The PDK used here is ASAP7 with modified .lib files: the timing, capacitance and power values were changed, while the .lef, .gds and wire RC files are unchanged. All results below are for the modified .lib, and differ from what the original PDK gives.

--- src/rtl/row_window_sequencer_if.sv ---
// Handshake bundle between the row source, the window sequencer and the block consumer.
// Names carry the sequencer's direction (i_ into it, o_ out of it).
interface row_window_sequencer_if #(
  parameter int ROW_W = 512,
  parameter int WIN_W = 3,
  parameter int COL_W = 9
);
  logic                 i_start;
  logic                 i_row_valid;
  logic                 o_row_ready;
  logic [ROW_W-1:0]     i_row_data;
  logic                 o_block_valid;
  logic                 i_block_ready;
  logic [2*WIN_W-1:0]   o_block;
  logic [COL_W-1:0]     o_col;
  logic [COL_W-1:0]     o_row;
  logic                 o_last_col;
  logic                 o_last_block;
  logic                 o_busy;
  logic                 o_done;

  modport slave (
    input  i_start, i_row_valid, i_row_data, i_block_ready,
    output o_row_ready, o_block_valid, o_block, o_col, o_row,
           o_last_col, o_last_block, o_busy, o_done
  );

  modport master (
    output i_start, i_row_valid, i_row_data, i_block_ready,
    input  o_row_ready, o_block_valid, o_block, o_col, o_row,
           o_last_col, o_last_block, o_busy, o_done
  );
endinterface

--- src/rtl/row_window_sequencer.sv ---
// Turns a frame of binary rows into the 2 x WIN_W block stream of the connected-domain filter:
// consecutive rows are paired and shifted left one pixel per accepted block.
module row_window_sequencer #(
  parameter int ROW_W = 512,
  parameter int WIN_W = 3,
  parameter int ROWS  = 512,
  parameter int COL_W = 9
) (
  input  logic                  i_clk,
  input  logic                  i_rst_n,
  row_window_sequencer_if.slave bus
);

  localparam logic [COL_W-1:0] LAST_COL = COL_W'(ROW_W - WIN_W);
  localparam logic [COL_W-1:0] LAST_ROW = COL_W'(ROWS - 2);

  typedef enum logic [2:0] {
    S_IDLE,
    S_LOAD_FIRST,
    S_LOAD_NEXT,
    S_SCAN,
    S_DONE
  } state_t;

  state_t             r_state;
  logic [ROW_W-1:0]   r_upper_sh;
  logic [ROW_W-1:0]   r_lower_sh;
  logic [ROW_W-1:0]   r_lower_hold;
  logic [COL_W-1:0]   r_col;
  logic [COL_W-1:0]   r_row;
  logic               r_row_ready;
  logic               r_block_valid;
  logic               r_last_col;
  logic               r_last_block;
  logic               r_busy;
  logic               r_done;

  logic [COL_W-1:0]   w_col_inc;
  logic [COL_W-1:0]   w_row_inc;
  logic               w_row_fire;
  logic               w_blk_fire;
  logic               w_one_col;
  logic [2*WIN_W-1:0] w_block;

  assign w_col_inc  = r_col + COL_W'(1);
  assign w_row_inc  = r_row + COL_W'(1);
  assign w_row_fire = bus.i_row_valid & r_row_ready;
  assign w_blk_fire = r_block_valid & bus.i_block_ready;
  // A row exactly as wide as the window yields a single column per pair.
  assign w_one_col  = (LAST_COL == '0);

  genvar gi;
  generate
    for (gi = 0; gi < WIN_W; gi++) begin : g_tap
      assign w_block[WIN_W + gi] = r_upper_sh[ROW_W - WIN_W + gi];
      assign w_block[gi]         = r_lower_sh[ROW_W - WIN_W + gi];
    end
  endgenerate

  always_ff @(posedge i_clk or negedge i_rst_n) begin
    if (!i_rst_n) begin
      r_state       <= S_IDLE;
      r_upper_sh    <= '0;
      r_lower_sh    <= '0;
      r_lower_hold  <= '0;
      r_col         <= '0;
      r_row         <= '0;
      r_row_ready   <= 1'b0;
      r_block_valid <= 1'b0;
      r_last_col    <= 1'b0;
      r_last_block  <= 1'b0;
      r_busy        <= 1'b0;
      r_done        <= 1'b0;
    end else begin
      case (r_state)
        S_IDLE: begin
          if (bus.i_start) begin
            r_state      <= S_LOAD_FIRST;
            r_row        <= '0;
            r_col        <= '0;
            r_row_ready  <= 1'b1;
            r_busy       <= 1'b1;
            r_last_col   <= w_one_col;
            r_last_block <= w_one_col && (LAST_ROW == '0);
          end
        end

        S_LOAD_FIRST: begin
          if (w_row_fire) begin
            r_upper_sh <= bus.i_row_data;
            r_state    <= S_LOAD_NEXT;
          end
        end

        S_LOAD_NEXT: begin
          if (w_row_fire) begin
            r_lower_sh    <= bus.i_row_data;
            r_lower_hold  <= bus.i_row_data;
            r_col         <= '0;
            r_last_col    <= w_one_col;
            r_last_block  <= w_one_col && (r_row == LAST_ROW);
            r_row_ready   <= 1'b0;
            r_block_valid <= 1'b1;
            r_state       <= S_SCAN;
          end
        end

        S_SCAN: begin
          if (w_blk_fire) begin
            if (!r_last_col) begin
              r_upper_sh   <= {r_upper_sh[ROW_W-2:0], 1'b0};
              r_lower_sh   <= {r_lower_sh[ROW_W-2:0], 1'b0};
              r_col        <= w_col_inc;
              r_last_col   <= (w_col_inc == LAST_COL);
              r_last_block <= (w_col_inc == LAST_COL) && (r_row == LAST_ROW);
            end else if (!r_last_block) begin
              // The old lower row becomes the new upper row, unshifted.
              r_upper_sh    <= r_lower_hold;
              r_row         <= w_row_inc;
              r_last_block  <= (w_row_inc == LAST_ROW);
              r_block_valid <= 1'b0;
              r_row_ready   <= 1'b1;
              r_state       <= S_LOAD_NEXT;
            end else begin
              r_block_valid <= 1'b0;
              r_done        <= 1'b1;
              r_state       <= S_DONE;
            end
          end
        end

        S_DONE: begin
          r_done  <= 1'b0;
          r_busy  <= 1'b0;
          r_state <= S_IDLE;
        end

        default: begin
          r_state       <= S_IDLE;
          r_row_ready   <= 1'b0;
          r_block_valid <= 1'b0;
          r_busy        <= 1'b0;
          r_done        <= 1'b0;
        end
      endcase
    end
  end

  assign bus.o_row_ready   = r_row_ready;
  assign bus.o_block_valid = r_block_valid;
  assign bus.o_block       = w_block;
  assign bus.o_col         = r_col;
  assign bus.o_row         = r_row;
  assign bus.o_last_col    = r_last_col;
  assign bus.o_last_block  = r_last_block;
  assign bus.o_busy        = r_busy;
  assign bus.o_done        = r_done;

endmodule

--- src/flat_wrapper.sv ---
// flat-port wrapper written by rule: the top's interface ports become plain ports
module row_window_sequencer_flat 
#(
  parameter int ROW_W = 512,
  parameter int WIN_W = 3,
  parameter int ROWS  = 512,
  parameter int COL_W = 9
)
  (i_clk, i_rst_n, bus_i_start, bus_i_row_valid, bus_i_row_data, bus_i_block_ready, bus_o_row_ready, bus_o_block_valid, bus_o_block, bus_o_col, bus_o_row, bus_o_last_col, bus_o_last_block, bus_o_busy, bus_o_done);
  row_window_sequencer_if #(.ROW_W(ROW_W), .WIN_W(WIN_W), .COL_W(COL_W)) bus_i ();
  input  logic i_clk;
  input  logic i_rst_n;
  input wire logic [$bits(bus_i.i_start)-1:0] bus_i_start;
  input wire logic [$bits(bus_i.i_row_valid)-1:0] bus_i_row_valid;
  input wire logic [$bits(bus_i.i_row_data)-1:0] bus_i_row_data;
  input wire logic [$bits(bus_i.i_block_ready)-1:0] bus_i_block_ready;
  output wire logic [$bits(bus_i.o_row_ready)-1:0] bus_o_row_ready;
  output wire logic [$bits(bus_i.o_block_valid)-1:0] bus_o_block_valid;
  output wire logic [$bits(bus_i.o_block)-1:0] bus_o_block;
  output wire logic [$bits(bus_i.o_col)-1:0] bus_o_col;
  output wire logic [$bits(bus_i.o_row)-1:0] bus_o_row;
  output wire logic [$bits(bus_i.o_last_col)-1:0] bus_o_last_col;
  output wire logic [$bits(bus_i.o_last_block)-1:0] bus_o_last_block;
  output wire logic [$bits(bus_i.o_busy)-1:0] bus_o_busy;
  output wire logic [$bits(bus_i.o_done)-1:0] bus_o_done;
  assign bus_i.i_start = bus_i_start;
  assign bus_i.i_row_valid = bus_i_row_valid;
  assign bus_i.i_row_data = bus_i_row_data;
  assign bus_i.i_block_ready = bus_i_block_ready;
  assign bus_o_row_ready = bus_i.o_row_ready;
  assign bus_o_block_valid = bus_i.o_block_valid;
  assign bus_o_block = bus_i.o_block;
  assign bus_o_col = bus_i.o_col;
  assign bus_o_row = bus_i.o_row;
  assign bus_o_last_col = bus_i.o_last_col;
  assign bus_o_last_block = bus_i.o_last_block;
  assign bus_o_busy = bus_i.o_busy;
  assign bus_o_done = bus_i.o_done;
  row_window_sequencer #(.ROW_W(ROW_W), .WIN_W(WIN_W), .ROWS(ROWS), .COL_W(COL_W)) u_core (.i_clk(i_clk), .i_rst_n(i_rst_n), .bus(bus_i));
endmodule
--- config.mk ---
export PLATFORM = asap7
export DESIGN_NAME = row_window_sequencer_flat
export DESIGN_NICKNAME = d
export VERILOG_FILES = /design/src/rtl/row_window_sequencer_if.sv /design/src/rtl/row_window_sequencer.sv /design/src/flat_wrapper.sv
export SDC_FILE = /design/constraint.sdc
export NUM_CORES = 2
export LEC_CHECK = 0
export ABC_AREA = 1
export ABC_CLOCK_PERIOD_IN_PS = 490
export BUFFER_PORTS_ARGS = -buffer_cell BUFx4_ASAP7_75t_R
export CAP_MARGIN = 20
export CELL_PAD_IN_SITES_DETAIL_PLACEMENT = 0
export CELL_PAD_IN_SITES_GLOBAL_PLACEMENT = 1
export CORE_MARGIN = 2
export CORE_UTILIZATION = 50
export CORNER = TC
export CTS_CLUSTER_SIZE = 28
export DETAILED_ROUTE_END_ITERATION = 16
export PLACE_DENSITY = 0.9
export SLEW_MARGIN = 20
export SYNTH_ARGS = -nofsm -noshare
export SYNTH_HDL_FRONTEND = slang
export SYNTH_SLANG_ARGS = --single-unit
export TC_NLDM_LIB_FILES = /design/modified/asap7sc7p5t_AO_RVT_TT_nldm_211120.lib /design/modified/asap7sc7p5t_INVBUF_RVT_TT_nldm_220122.lib /design/modified/asap7sc7p5t_OA_RVT_TT_nldm_211120.lib /design/modified/asap7sc7p5t_SIMPLE_RVT_TT_nldm_211120.lib /design/modified/asap7sc7p5t_SEQ_RVT_TT_nldm_220123.lib
--- constraint.sdc ---
# times in ps, capacitances in fF
create_clock -name i_clk -period 490 [get_ports i_clk]
set_input_delay 49 -clock i_clk [delete_from_list [all_inputs] [get_ports i_clk]]
set_output_delay 49 -clock i_clk [all_outputs]
set_load 3 [all_outputs]
--- asap7_excerpts/config.mk ---
# Some lines of asap7/config.mk
# The design's config.mk overrides what is set with ?=.
export DONT_USE_CELLS          = *x1p*_ASAP7* *xp*_ASAP7*
export DONT_USE_CELLS          += SDF* ICG*
export MIN_ROUTING_LAYER       ?= M2
export MIN_CLK_ROUTING_LAYER   ?= M4
export MAX_ROUTING_LAYER       ?= M7
--- asap7_excerpts/tech.lef ---
# Some lines of asap7/lef/asap7_tech_1x_201209.lef
LAYER M2
  TYPE ROUTING ;
  DIRECTION HORIZONTAL ;
  WIDTH 0.018 ;
  PITCH 0.045 0.036 ;
END M2
LAYER M3
  TYPE ROUTING ;
  DIRECTION VERTICAL ;
  PITCH 0.036 ;
  WIDTH 0.018 ;
END M3
LAYER M4
  TYPE ROUTING ;
  DIRECTION HORIZONTAL ;
  PITCH 0.048 ;
  WIDTH 0.024 ;
END M4
LAYER M5
  TYPE ROUTING ;
  DIRECTION VERTICAL ;
  PITCH 0.048 ;
  WIDTH 0.024 ;
END M5
LAYER M6
  TYPE ROUTING ;
  DIRECTION HORIZONTAL ;
  PITCH 0.064 ;
  WIDTH 0.032 ;
END M6
LAYER M7
  TYPE ROUTING ;
  DIRECTION VERTICAL ;
  PITCH 0.064 ;
  WIDTH 0.032 ;
  TYPE ROUTING ;
  DIRECTION VERTICAL ;
END M7
# Some lines of asap7/lef/asap7sc7p5t_28_R_1x_220121a.lef
SITE asap7sc7p5t
  CLASS CORE ;
  SIZE 0.054 BY 0.270 ;
END asap7sc7p5t
--- asap7_excerpts/setRC.tcl ---
# Some lines of asap7/setRC.tcl
# Resistance in kohm and capacitance in fF, per um of wire. Final timing uses extracted values instead.
set_layer_rc -layer M2 -resistance 4.62311E-02 -capacitance 1.84542E-01
set_layer_rc -layer M3 -resistance 3.63251E-02 -capacitance 1.53955E-01
set_layer_rc -layer M4 -resistance 2.03083E-02 -capacitance 1.89434E-01
set_layer_rc -layer M5 -resistance 1.93005E-02 -capacitance 1.71593E-01
set_layer_rc -layer M6 -resistance 1.18619E-02 -capacitance 1.76146E-01
set_layer_rc -layer M7 -resistance 1.25311E-02 -capacitance 1.47030E-01
set_wire_rc -signal -resistance 3.23151E-02 -capacitance 1.73323E-01
set_wire_rc -clock -resistance 5.13971E-02 -capacitance 1.44549E-01
--- asap7_excerpts/modified/cells.lib ---
/* modified .lib: these are not the original PDK's values */
/* An excerpt, not the whole library; the values are the modified ones that the flow read. Cells:
   for some kinds of gate, the type with the most total area after synthesis. Some cells of the
   worst setup path after layout are included. Delay tables are given for some arcs of that path,
   cut to the rows and columns near its slews and loads. Further tables are examples, with their
   first few index points only. Units and nominal conditions, the same in each file, are given once.
   Everything else is left out. */
/* /design/modified/asap7sc7p5t_AO_RVT_TT_nldm_211120.lib (modified) */
library (asap7sc7p5t_AO_RVT_TT_nldm_211120) {
  delay_model : table_lookup;
  capacitive_load_unit (1,ff);
  leakage_power_unit : "1pW";
  time_unit : "1ps";
  voltage_unit : "1V";
  nom_voltage : 0.7;
  lu_table_template (delay_template_7x7_x1) {
    variable_1 : input_net_transition;
    variable_2 : total_output_net_capacitance;
  }
  power_lut_template (power_template_7x7_x1) {
    variable_1 : input_transition_time;
    variable_2 : total_output_net_capacitance;
  }
  cell (AO21x1_ASAP7_75t_R) {
    area : 0.08748;
    leakage_power () {
      value : 249.946;
    }
    pin (Y) {
      direction : output;
      function : "(A1 * A2) + (B)";
      timing () {
        related_pin : "A1";
        timing_sense : positive_unate;
        timing_type : combinational;
        cell_rise (delay_template_7x7_x1) {
          index_1 ("5, 10");
          index_2 ("0.72, 1.44");
          values ( \
            "15.3139, 18.3197", \
            "16.3315, 19.3358" \
          );
        }
      }
      internal_power () {
        related_pin : "B";
        when : "(!A1 * !A2)";
        rise_power (power_template_7x7_x1) {
          index_1 ("5, 10, 20");
          index_2 ("0.72, 1.44, 2.88");
          values ( \
            "0.180919, 0.188176, 0.194117", \
            "0.173472, 0.180319, 0.186479", \
            "0.166176, 0.171947, 0.17972" \
          );
        }
      }
    }
    pin (A1) {
      direction : input;
      capacitance : 0.628308;
      rise_capacitance : 0.628308;
      fall_capacitance : 0.618651;
    }
    pin (A2) {
      direction : input;
      capacitance : 0.644123;
      rise_capacitance : 0.644123;
      fall_capacitance : 0.643659;
    }
    pin (B) {
      direction : input;
      capacitance : 0.644933;
      rise_capacitance : 0.637896;
      fall_capacitance : 0.644933;
    }
  }
}
/* /design/modified/asap7sc7p5t_INVBUF_RVT_TT_nldm_220122.lib (modified) */
library (asap7sc7p5t_INVBUF_RVT_TT_nldm_211120) {
  lu_table_template (delay_template_7x7_x1) {
    variable_1 : input_net_transition;
    variable_2 : total_output_net_capacitance;
  }
  cell (BUFx12f_ASAP7_75t_R) {
    area : 0.26244;
    pin (Y) {
      direction : output;
      function : "A";
      timing () {
        related_pin : "A";
        timing_sense : positive_unate;
        timing_type : combinational;
        cell_fall (delay_template_7x7_x1) {
          index_1 ("20, 40");
          index_2 ("11.52, 23.04");
          values ( \
            "24.9399, 29.0267", \
            "31.2259, 35.4256" \
          );
        }
      }
    }
    pin (A) {
      direction : input;
      capacitance : 2.71774;
      rise_capacitance : 2.71774;
      fall_capacitance : 2.71604;
    }
  }
  cell (BUFx2_ASAP7_75t_R) {
    area : 0.0729;
    leakage_power () {
      value : 166.44;
    }
    pin (Y) {
      direction : output;
      function : "A";
    }
    pin (A) {
      direction : input;
      capacitance : 0.619764;
      rise_capacitance : 0.619764;
      fall_capacitance : 0.619707;
    }
  }
  cell (INVx1_ASAP7_75t_R) {
    area : 0.04374;
    leakage_power () {
      value : 74.6918;
    }
    pin (Y) {
      direction : output;
      function : "!A";
    }
    pin (A) {
      direction : input;
      capacitance : 0.539337;
      rise_capacitance : 0.539337;
      fall_capacitance : 0.539093;
    }
  }
  cell (INVx2_ASAP7_75t_R) {
    area : 0.05832;
    pin (Y) {
      direction : output;
      function : "!A";
      timing () {
        related_pin : "A";
        timing_sense : negative_unate;
        timing_type : combinational;
        cell_fall (delay_template_7x7_x1) {
          index_1 ("20, 40, 80");
          index_2 ("1.44, 2.88, 5.76");
          values ( \
            "10.7465, 14.5347, 20.2795", \
            "14.1118, 19.3477, 27.1393", \
            "18.4121, 25.6548, 36.5574" \
          );
        }
      }
    }
    pin (A) {
      direction : input;
      capacitance : 1.03774;
      rise_capacitance : 1.03774;
      fall_capacitance : 1.0367;
    }
  }
}
/* /design/modified/asap7sc7p5t_OA_RVT_TT_nldm_211120.lib (modified) */
library (asap7sc7p5t_OA_RVT_TT_nldm_211120) {
  lu_table_template (delay_template_7x7_x1) {
    variable_1 : input_net_transition;
    variable_2 : total_output_net_capacitance;
  }
  cell (OA21x2_ASAP7_75t_R) {
    area : 0.10206;
    leakage_power () {
      value : 346.753;
    }
    pin (Y) {
      direction : output;
      function : "(A1 * B) + (A2 * B)";
      timing () {
        related_pin : "A1";
        timing_sense : positive_unate;
        timing_type : combinational;
        cell_rise (delay_template_7x7_x1) {
          index_1 ("20, 40");
          index_2 ("1.44, 2.88");
          values ( \
            "28.6966, 32.7143", \
            "34.877, 38.9815" \
          );
        }
      }
    }
    pin (A1) {
      direction : input;
      capacitance : 0.593512;
      rise_capacitance : 0.585445;
      fall_capacitance : 0.593512;
    }
    pin (A2) {
      direction : input;
      capacitance : 0.625833;
      rise_capacitance : 0.624799;
      fall_capacitance : 0.625833;
    }
    pin (B) {
      direction : input;
      capacitance : 0.61274;
      rise_capacitance : 0.61274;
      fall_capacitance : 0.604669;
    }
  }
}
/* /design/modified/asap7sc7p5t_SIMPLE_RVT_TT_nldm_211120.lib (modified) */
library (asap7sc7p5t_SIMPLE_RVT_TT_nldm_211120) {
  lu_table_template (delay_template_7x7_x1) {
    variable_1 : input_net_transition;
    variable_2 : total_output_net_capacitance;
  }
  power_lut_template (power_template_7x7_x1) {
    variable_1 : input_transition_time;
    variable_2 : total_output_net_capacitance;
  }
  cell (AND3x1_ASAP7_75t_R) {
    area : 0.08748;
    leakage_power () {
      value : 164.239;
    }
    pin (Y) {
      direction : output;
      function : "(A * B * C)";
      timing () {
        related_pin : "A";
        timing_sense : positive_unate;
        timing_type : combinational;
        cell_rise (delay_template_7x7_x1) {
          index_1 ("5, 10, 20");
          index_2 ("0.72, 1.44, 2.88");
          values ( \
            "34.388, 40.3264, 50.4821", \
            "36.4224, 42.4351, 52.4741", \
            "40.9222, 46.762, 56.8999" \
          );
        }
      }
    }
    pin (A) {
      direction : input;
      capacitance : 0.57796;
      rise_capacitance : 0.57732;
      fall_capacitance : 0.57796;
    }
    pin (B) {
      direction : input;
      capacitance : 0.541955;
      rise_capacitance : 0.541955;
      fall_capacitance : 0.530279;
    }
    pin (C) {
      direction : input;
      capacitance : 0.541244;
      rise_capacitance : 0.541244;
      fall_capacitance : 0.528491;
    }
  }
  cell (NAND2x1_ASAP7_75t_R) {
    area : 0.08748;
    leakage_power () {
      value : 132.291;
    }
    pin (Y) {
      direction : output;
      function : "(!A) + (!B)";
    }
    pin (A) {
      direction : input;
      capacitance : 0.831754;
      rise_capacitance : 0.831754;
      fall_capacitance : 0.801336;
    }
    pin (B) {
      direction : input;
      capacitance : 0.831878;
      rise_capacitance : 0.830628;
      fall_capacitance : 0.831878;
    }
  }
  cell (NAND2x2_ASAP7_75t_R) {
    area : 0.1458;
    pin (Y) {
      direction : output;
      function : "(!A) + (!B)";
      timing () {
        related_pin : "A";
        timing_sense : negative_unate;
        timing_type : combinational;
        cell_rise (delay_template_7x7_x1) {
          index_1 ("20, 40, 80, 160, 320");
          index_2 ("1.44, 2.88, 5.76");
          values ( \
            "17.3672, 20.7459, 27.2348", \
            "23.5213, 28.0646, 35.6156", \
            "32.0823, 38.4962, 48.6694", \
            "44.6468, 53.2015, 67.0375", \
            "63.1903, 74.5385, 93.5931" \
          );
        }
      }
    }
    pin (A) {
      direction : input;
      capacitance : 1.61452;
      rise_capacitance : 1.61452;
      fall_capacitance : 1.55193;
    }
    pin (B) {
      direction : input;
      capacitance : 1.7132;
      rise_capacitance : 1.71204;
      fall_capacitance : 1.7132;
    }
  }
  cell (NOR2x1_ASAP7_75t_R) {
    area : 0.08748;
    leakage_power () {
      value : 150.175;
    }
    pin (Y) {
      direction : output;
      function : "(!A * !B)";
      timing () {
        related_pin : "A";
        timing_sense : negative_unate;
        timing_type : combinational;
        cell_fall (delay_template_7x7_x1) {
          index_1 ("10, 20");
          index_2 ("0.72, 1.44");
          values ( \
            "10.8986, 13.4673", \
            "14.2074, 17.0839" \
          );
        }
      }
      internal_power () {
        related_pin : "B";
        rise_power (power_template_7x7_x1) {
          index_1 ("5, 10");
          index_2 ("0.72, 1.44, 2.88");
          values ( \
            "0.301067, 0.306967, 0.311207", \
            "0.291522, 0.300601, 0.30312" \
          );
        }
      }
    }
    pin (A) {
      direction : input;
      capacitance : 0.771047;
      rise_capacitance : 0.742082;
      fall_capacitance : 0.771047;
    }
    pin (B) {
      direction : input;
      capacitance : 0.783229;
      rise_capacitance : 0.783229;
      fall_capacitance : 0.781327;
    }
  }
  cell (OR3x1_ASAP7_75t_R) {
    area : 0.08748;
    leakage_power () {
      value : 187.694;
    }
    pin (Y) {
      direction : output;
      function : "(A) + (B) + (C)";
      timing () {
        related_pin : "A";
        timing_sense : positive_unate;
        timing_type : combinational;
        cell_rise (delay_template_7x7_x1) {
          index_1 ("5, 10");
          index_2 ("0.72, 1.44");
          values ( \
            "15.8326, 19.4743", \
            "17.8267, 21.4615" \
          );
        }
      }
    }
    pin (A) {
      direction : input;
      capacitance : 0.550103;
      rise_capacitance : 0.550103;
      fall_capacitance : 0.548153;
    }
    pin (B) {
      direction : input;
      capacitance : 0.514348;
      rise_capacitance : 0.503821;
      fall_capacitance : 0.514348;
    }
    pin (C) {
      direction : input;
      capacitance : 0.514614;
      rise_capacitance : 0.503105;
      fall_capacitance : 0.514614;
    }
  }
  cell (TIEHIx1_ASAP7_75t_R) {
    area : 0.04374;
    leakage_power () {
      value : 1.29771;
    }
    pin (H) {
      direction : output;
      function : "1";
    }
  }
  cell (XOR2x2_ASAP7_75t_R) {
    area : 0.16038;
    leakage_power () {
      value : 469.018;
    }
    pin (Y) {
      direction : output;
      function : "(A * !B) + (!A * B)";
      timing () {
        related_pin : "A";
        timing_sense : positive_unate;
        timing_type : combinational;
        when : "!B";
        cell_rise (delay_template_7x7_x1) {
          index_1 ("5, 10");
          index_2 ("1.44, 2.88, 5.76");
          values ( \
            "25.757, 30.1253, 37.6118", \
            "27.1058, 31.4711, 38.9575" \
          );
        }
      }
    }
    pin (A) {
      direction : input;
      capacitance : 0.84717;
      rise_capacitance : 0.772015;
      fall_capacitance : 0.84717;
    }
    pin (B) {
      direction : input;
      capacitance : 0.894269;
      rise_capacitance : 0.894269;
      fall_capacitance : 0.88719;
    }
  }
}
/* /design/modified/asap7sc7p5t_SEQ_RVT_TT_nldm_220123.lib (modified) */
library (asap7sc7p5t_SEQ_RVT_TT_nldm_220123) {
  lu_table_template (delay_template_7x7) {
    variable_1 : input_net_transition;
    variable_2 : total_output_net_capacitance;
  }
  power_lut_template (passive_power_template_7x1) {
    variable_1 : input_transition_time;
  }
  cell (DFFASRHQNx1_ASAP7_75t_R) {
    area : 0.37908;
    leakage_power () {
      value : 600.194;
    }
    pin (QN) {
      direction : output;
      function : "IQN";
      timing () {
        related_pin : "CLK";
        timing_sense : non_unate;
        timing_type : rising_edge;
        cell_rise (delay_template_7x7) {
          index_1 ("10, 20");
          index_2 ("1.44, 2.88");
          values ( \
            "90.2032, 103.432", \
            "95.4309, 108.646" \
          );
        }
      }
    }
    pin (CLK) {
      direction : input;
      capacitance : 0.50456;
      rise_capacitance : 0.50456;
      fall_capacitance : 0.502595;
      internal_power () {
        when : "(!D * !RESETN * !SETN * !QN)";
        rise_power (passive_power_template_7x1) {
          index_1 ("5, 10");
          values ( \
            "0.275024, 0.272031" \
          );
        }
      }
    }
    pin (D) {
      direction : input;
      capacitance : 0.61223;
      rise_capacitance : 0.61223;
      fall_capacitance : 0.609043;
    }
    pin (RESETN) {
      direction : input;
      capacitance : 0.806371;
      rise_capacitance : 0.806371;
      fall_capacitance : 0.803683;
    }
    pin (SETN) {
      direction : input;
      capacitance : 1.1766;
      rise_capacitance : 1.17419;
      fall_capacitance : 1.1766;
    }
    ff (IQN,IQNN) {
      clear : "!SETN";
      clocked_on : "CLK";
      next_state : "!D";
      preset : "!RESETN";
    }
  }
}
(results with the modified .lib)
After elaboration in Yosys (flattened, before gate mapping)
Cells that the tools add are included.

Output and inout port bits: 30. Bits of input ports: 517. Register bits after elaboration: 1563. Logic and storage cells: 104.

Reductions and logical operators: 21. Eq/ne operators: 16. Add/subtract/negate cells: 2. Bitwise logic cells: 6. Mux-type cells: 47.

Operator list (count): $mux 512 (6); $pmux 512 s2 (2); $mux 9 (7); $eq 9x9->1 const B (3); $pmux 9 s3 (1); $reduce_and 4->1 (5); $add 9x1->9 const B (2); $mux 3 (6); $pmux 9 s2 (1); $mux 1 (17); $reduce_and 5->1 (3); $pmux 3 s4 (1); $ne 2x1->1 const B (5); $pmux 1 s3 (3); $reduce_or 3->1 (3); $eq 3x2->1 const B (2); $ne 2x2->1 const B (3); $reduce_and 6->1 (1); $reduce_bool 2->1 (3); $not 1->1 (4); $pmux 1 s2 (2); $pmux 1 s4 (1); $reduce_and 2->1 (2); $eq 3x1->1 const B (1); 7 further kinds (8).

Logic depth before layout (Yosys ltp)
Word-level depth: 6. Mapped depth: 11.

Worst setup path after synthesis
No wires, ideal clock.

Path type: register to register. From: register u_core.r_state[1]. To: register u_core.r_upper_sh[251]. Data required time: 451.1 ps. Data arrival time: 388.5 ps. Cell stages (with the launch flop): 12. Slack: 62.6 ps. Library setup time: 38.9 ps. Cells stage by stage: DFFASRHQNx1 INVx2 NAND2x2 NOR2x2 NAND2x1 NOR2x1 OR3x1 BUFx3 BUFx12f BUFx6f BUFx6f AOI21x1.

Word-level cells in the longest chain between the ends: 3. Elaborated cells on any way between the ends: 8.

Ends and longest elaborated chain: start: declaration (line row_window_sequencer.sv:25) `state_t r_state;`; start signal: assignment (line row_window_sequencer.sv:62) `r_state <= S_IDLE;`; start signal: assignment (line row_window_sequencer.sv:78) `r_state <= S_LOAD_FIRST;`; start signal: assignment (line row_window_sequencer.sv:91) `r_state <= S_LOAD_NEXT;`; $eq 3x2->1 or $eq 3x1->1 (tied branches) (line row_window_sequencer.sv:75) `case (r_state)`; $ne 3x3->1 (no source line), or another cell as far along; $reduce_and 4->1 (no source line); end signal: assignment (line row_window_sequencer.sv:90) `r_upper_sh <= bus.i_row_data;`; end signal: assignment (line row_window_sequencer.sv:111) `r_upper_sh <= {r_upper_sh[ROW_W-2:0], 1'b0};`; end signal: assignment (line row_window_sequencer.sv:118) `r_upper_sh <= r_lower_hold;`; end: declaration (line row_window_sequencer.sv:26) `logic [ROW_W-1:0] r_upper_sh;`.

Several ways; a longest one is shown, not always the timed one. A chain may end at the register's enable or synchronous reset.

Final worst setup path
From: register u_core.r_state[1]. To: register u_core.r_row[2], in the netlist u_core.bus.o_row[2].

Word-level cells in the longest chain between the ends: 3. Elaborated cells on any way between the ends: 9.

Ends and longest elaborated chain: $eq 3x2->1 or $logic_not 3->1 (tied branches) (line row_window_sequencer.sv:75); $ne 2x2->1 (no source line), or another cell as far along; $reduce_and 5->1 (no source line); end signal: assignment (line row_window_sequencer.sv:119) `r_row <= w_row_inc;`; end: declaration (line row_window_sequencer.sv:30) `logic [COL_W-1:0] r_row;`.

Several ways; a longest one is shown, not always the timed one.

Cells and area after synthesis, for the excerpt's cell types
Cells by type: DFFASRHQNx1 (count 1563, area 592.502 µm²); NOR2x1 (count 1581, area 138.306 µm²); AO21x1 (count 1550, area 135.594 µm²); INVx1 (count 2090, area 91.417 µm²); OA21x2 (count 520, area 53.071 µm²); BUFx2 (count 469, area 34.190 µm²); NAND2x1 (count 21, area 1.837 µm²); BUFx12f (count 4, area 1.050 µm²); XOR2x2 (count 4, area 0.642 µm²); NAND2x2 (count 3, area 0.437 µm²); AND3x1 (count 4, area 0.350 µm²); OR3x1 (count 2, area 0.175 µm²); INVx2 (count 2, area 0.117 µm²); TIEHIx1 (count 1, area 0.044 µm²); types not in the excerpt (15) (count 1221, area 156.050 µm²); all cells (count 9035, area 1205.781 µm²).

Slew, load and delay along the final worst setup path
Extracted parasitics: loads include the wires, and delays are computed at the effective capacitance, not at the whole load.

Path type: register to register. Clock arrival at the launching flip-flop: 110.4 ps.

Arcs: DFFASRHQNx1 (arc CLK to QN, edges rise to rise, wire delay to the input 0.0 ps, input transition 17.2 ps, fanout 2, output load 2.12 fF, arc delay 100.1 ps); INVx2 (arc A to Y, edges rise to fall, wire delay to the input 0.2 ps, input transition 51.1 ps, fanout 2, output load 2.44 fF, arc delay 19.2 ps); NAND2x2 (arc A to Y, edges fall to rise, wire delay to the input 0.2 ps, input transition 22.2 ps, fanout 2, output load 2.54 fF, arc delay 20.7 ps); NOR2x2 (arc B to Y, edges rise to fall, wire delay to the input 0.2 ps, input transition 29.5 ps, fanout 2, output load 3.72 fF, arc delay 19.6 ps); BUFx12f (arc A to Y, edges fall to fall, wire delay to the input 0.3 ps, input transition 21.4 ps, fanout 10, output load 18.48 fF, arc delay 26.0 ps); BUFx24 (arc A to Y, edges fall to fall, wire delay to the input 3.9 ps, input transition 22.6 ps, fanout 137, output load 129.14 fF, arc delay 33.0 ps); NAND2x2 (arc A to Y, edges fall to rise, wire delay to the input 85.3 ps, input transition 273.2 ps, fanout 1, output load 1.62 fF, arc delay 59.1 ps); NOR2x2 (arc B to Y, edges rise to fall, wire delay to the input 0.1 ps, input transition 58.9 ps, fanout 4, output load 3.92 fF, arc delay 26.5 ps); NOR2x2 (arc B to Y, edges fall to rise, wire delay to the input 0.2 ps, input transition 29.2 ps, fanout 2, output load 2.43 fF, arc delay 17.4 ps); BUFx3 (arc A to Y, edges rise to rise, wire delay to the input 0.1 ps, input transition 21.1 ps, fanout 7, output load 5.85 fF, arc delay 28.3 ps); OA21x2 (arc A1 to Y, edges rise to rise, wire delay to the input 0.3 ps, input transition 22.6 ps, fanout 1, output load 0.88 fF, arc delay 27.9 ps); NOR2x1 (arc A to Y, edges rise to fall, wire delay to the input 0.1 ps, input transition 12.0 ps, fanout 1, output load 0.72 fF, arc delay 11.5 ps); BUFx2 (arc A to Y, edges fall to fall, wire delay to the input 0.1 ps, input transition 11.4 ps, fanout 1, output load 0.68 fF, arc delay 19.8 ps).

Data arrival time: 610.4 ps. Data required time: 597.2 ps. Slack: -13.2 ps.

(results with the modified .lib)
==> metrics.txt <==
Arr. time, crit path 610 ps; Initial Util 50.32%; CP max stage cell DFFASRHQNx1; delay-heaviest family, CP simple AND/OR/NAND/NOR gates; Placer Congestion 0.5715; XOR/XNOR share of the synthesized area 0.05320%; Num CTS Buffers 80; Via density 7.134; vias in the first global route 87315; M3 Resource Use GR 25.80%; Die H 53.11 µm; Post-DP HPWL 18340 µm; startpoint class of the critical path flop; CTS Sinks 1563; most common cell after layout, fill and taps aside INVx1; post-route ant nets 0; min-delay worst type primary input to flop; row count 181; CP max stage delay 100 ps; Yosys warning count 1; pwr dens 19320 mW/mm²; main combinational cell family by area after synthesis compound AO/OA/AOI/OAI gates; 1st-iter DRT viols 3496; post-synthesis area per instance 0.1335 µm²; Compound-Gate Fraction of Synth Area 27.05%; Tightest Pin Transition 319.1 ps; drt first pass iters 5; critical path type flop to flop; DRT M2 WL 9941 µm; final net count 13356; Area Growth Syn to Fin 25.55%; pre-CTS setup slack -2.039 ps; Final period util 102.7%; Reg area 592.5 µm²; die area 0.002820 mm²; Die X 53.11 µm; Residual DRC 0; CTS tree built; Final Power 0.02924 W; Fin Setup TNS -168.0 ps; Max Fanout on Critical Path 137; RSZ-0062 raised after global routing yes; first-pass GRT wire length 46960 µm; multi-input logic area 471.1 µm²; endpoints failing setup 41; highest clock rate 1987 MHz; grt peak-use layer M2; Mapped Cells 9035; Seq/Total Area, Yosys 49.14%; wire length on M3 15000 µm; Worst EP required 597 ps; relative slew slack 0.2711%; Mapped Area 0.001206 mm²; I/O pin cnt 547; largest net degree at the start of global routing 145; H-tree depth 3; commonest cells after routing, fill and taps aside INVx1 (2098), BUFx2 (2028), NOR2x1 (1570), DFFASRHQNx1 (1563), TIEHIx1 (1563); ys flop type DFFASRHQNx1; min Tclk post-route 503.2 ps; via count 95257; failing checks setup timing; Final Routed Wirelength 30260 µm; Longest Clk Path Bufs 3; crit-path most repeated cell NOR2x2; P_leak 1713 nW; Yosys cell types 29; Worst-Skew Late Latency 115 ps; worst setup margin -13.17 ps; M4 Routed Length 4508 µm; M2 Usage GRT 30.23%; Crit. End Element flop; #FFs+latches synth 1563; Post-synth ARST share 100.0%; outcome finished, violations left; fill count 11113; GRT Total Usage 12.48%; WL per Instance 2.266 µm; Worst Path Buf+Inv 5; clk slew on worst S/H paths 22 ps; share of cells above drive strength 1 26.91%; core box area 0.002396 mm²; crit path cell chain INVx2 -> NAND2x2 -> NOR2x2 -> BUFx12f -> BUFx24 -> NAND2x2 -> NOR2x2 -> NOR2x2 -> BUFx3 -> OA21x2 -> NOR2x1 -> BUFx2; Final Core Density 63.18%; n_diodes 0; I/O Buffers 546; Fin Clk Skew 15.42 ps; MaxCap Viol Count 0; M4 Track Usage GR 2.812%; Simple-Gate Fraction of Synth Area 11.90%; clock root buffer BUFx16f; maximum vdd drop 11.25 mV; Final Hold Vio Count 0; Slew Viols, Final 0; global route overflow 0; Adder-Cell Fraction of Synth Area 0%
==> worst register-to-register path, stage delays in order (launching register included) <==
cell         delay, ps
DFFASRHQNx1        100
INVx2               19
NAND2x2             21
NOR2x2              20
BUFx12f             26
BUFx24              37
NAND2x2            144
NOR2x2              27
NOR2x2              18
BUFx3               28
OA21x2              28
NOR2x1              12
BUFx2               20
==> cell usage after synthesis, types with 4 or more instances <==
cell type    instances  area (µm²)
INVx1             2090       91.42
NOR2x1            1581       138.3
DFFASRHQNx1       1563       592.5
AO21x1            1550       135.6
AOI21x1            521       60.77
OA21x2             520       53.07
AO221x1            511       74.50
BUFx2              469       34.19
BUFx3              109       9.535
BUFx6f              42       6.124
NAND2x1             21       1.837
AO22x1               8       1.050
NOR3x1               6      0.9623
AND3x1               4      0.3499
AO32x1               4      0.4666
BUFx12f              4       1.050
BUFx4f               4      0.4666
NAND3x1              4      0.6415
XOR2x2               4      0.6415
==> metrics by stage <==
stage          hold slack, ps  instances  instance area [µm²]
2_1_floorplan           16.20      10597                 1274
3_3_place_gp            45.33      11160                 1319
3_5_place_dp            45.53      11162                 1320
4_1_cts               0.05150      13334                 1509
5_1_grt                 6.582      13353                 1514
6_report                15.23      13353                 1514
==> cell type report <==
class	instances	share of cell area (%)
well taps	453	0.8726
repair buffers	2788	15.59
clock inverters	56	0.3901
tie cells	1563	4.516
inverters	2092	6.048
flip-flops and latches	1563	39.14
multi-input cells	4751	31.12
clock buffers	87	2.323
==> cells by family (layout without fill, tap and decap cells) <==
kind of cell,count (synthesis),in the layout
DFF,1563,1563
buffers and inverters,2720,5023
AOI/OAI and AO/OA,3119,3119
other,1,1563
and+or+nand+nor,1628,1628
xor gates and xnor gates,4,4
==> flip-flops by register name, indices dropped and copies added (netlist names), 3 cells and up <==
signal,count
u_core.r_lower_hold,512
u_core.r_lower_sh,512
u_core.r_upper_sh,512
u_core.bus.o_col,9
u_core.bus.o_row,9
u_core.r_state,3
==> final timing paths <==
| path | startpoint | end | slack [ps] | depth (start not counted) |
|---|---|---|---|---|
| worst max-delay path | u_core.r_state[1] | u_core.bus.o_row[2] | -13 | 12 |
| worst min-delay path | bus_i_row_data[235] | u_core.r_lower_hold[235] | 15 | 5 |
| worst max register to register | u_core.r_state[1] | u_core.bus.o_row[2] | -13 | 12 |
| worst min register to register | u_core.r_upper_sh[406] | u_core.r_upper_sh[406] | 83 | 1 |
| max in group asynchronous | i_rst_n | u_core.bus.o_col[7] | 262 | 7 |
| min in group asynchronous | i_rst_n | u_core.r_lower_hold[180] | 20 | 5 |
==> power breakdown <==
| group | total [W] | switching (W) | internal (W) | leakage (nW) |
|---|---|---|---|---|
| Clock | 0.00369 | 0.00147 | 0.00221 | 78.7 |
| Sequential | 0.00813 | 0.00109 | 0.00705 | 592 |
| Combinational | 0.0174 | 0.00745 | 0.00997 | 1040 |
| Total | 0.0292 | 0.0100 | 0.0192 | 1710 |
==> per-layer routing <==
| layer | up-vias | share of wire (%) |
|---|---|---|
| M2 | 52142 | 33 |
| M6 | 2 | 0 |
| M3 | 7805 | 50 |
| M5 | 6 | 2.7 |
| M4 | 637 | 15 |
| M7 | - | 0.0099 |
| M1 | 34665 | - |
==> repair_timing <==
action                     4_1_cts  5_1_grt
setup buffers                    0       14
setup endpoints to repair        1      270
cloned                           0        2
hold buffers                  2029        0
pin swaps                        0       10
hold endpoints to repair      1828        0
(Power assumes the default switching activity.)
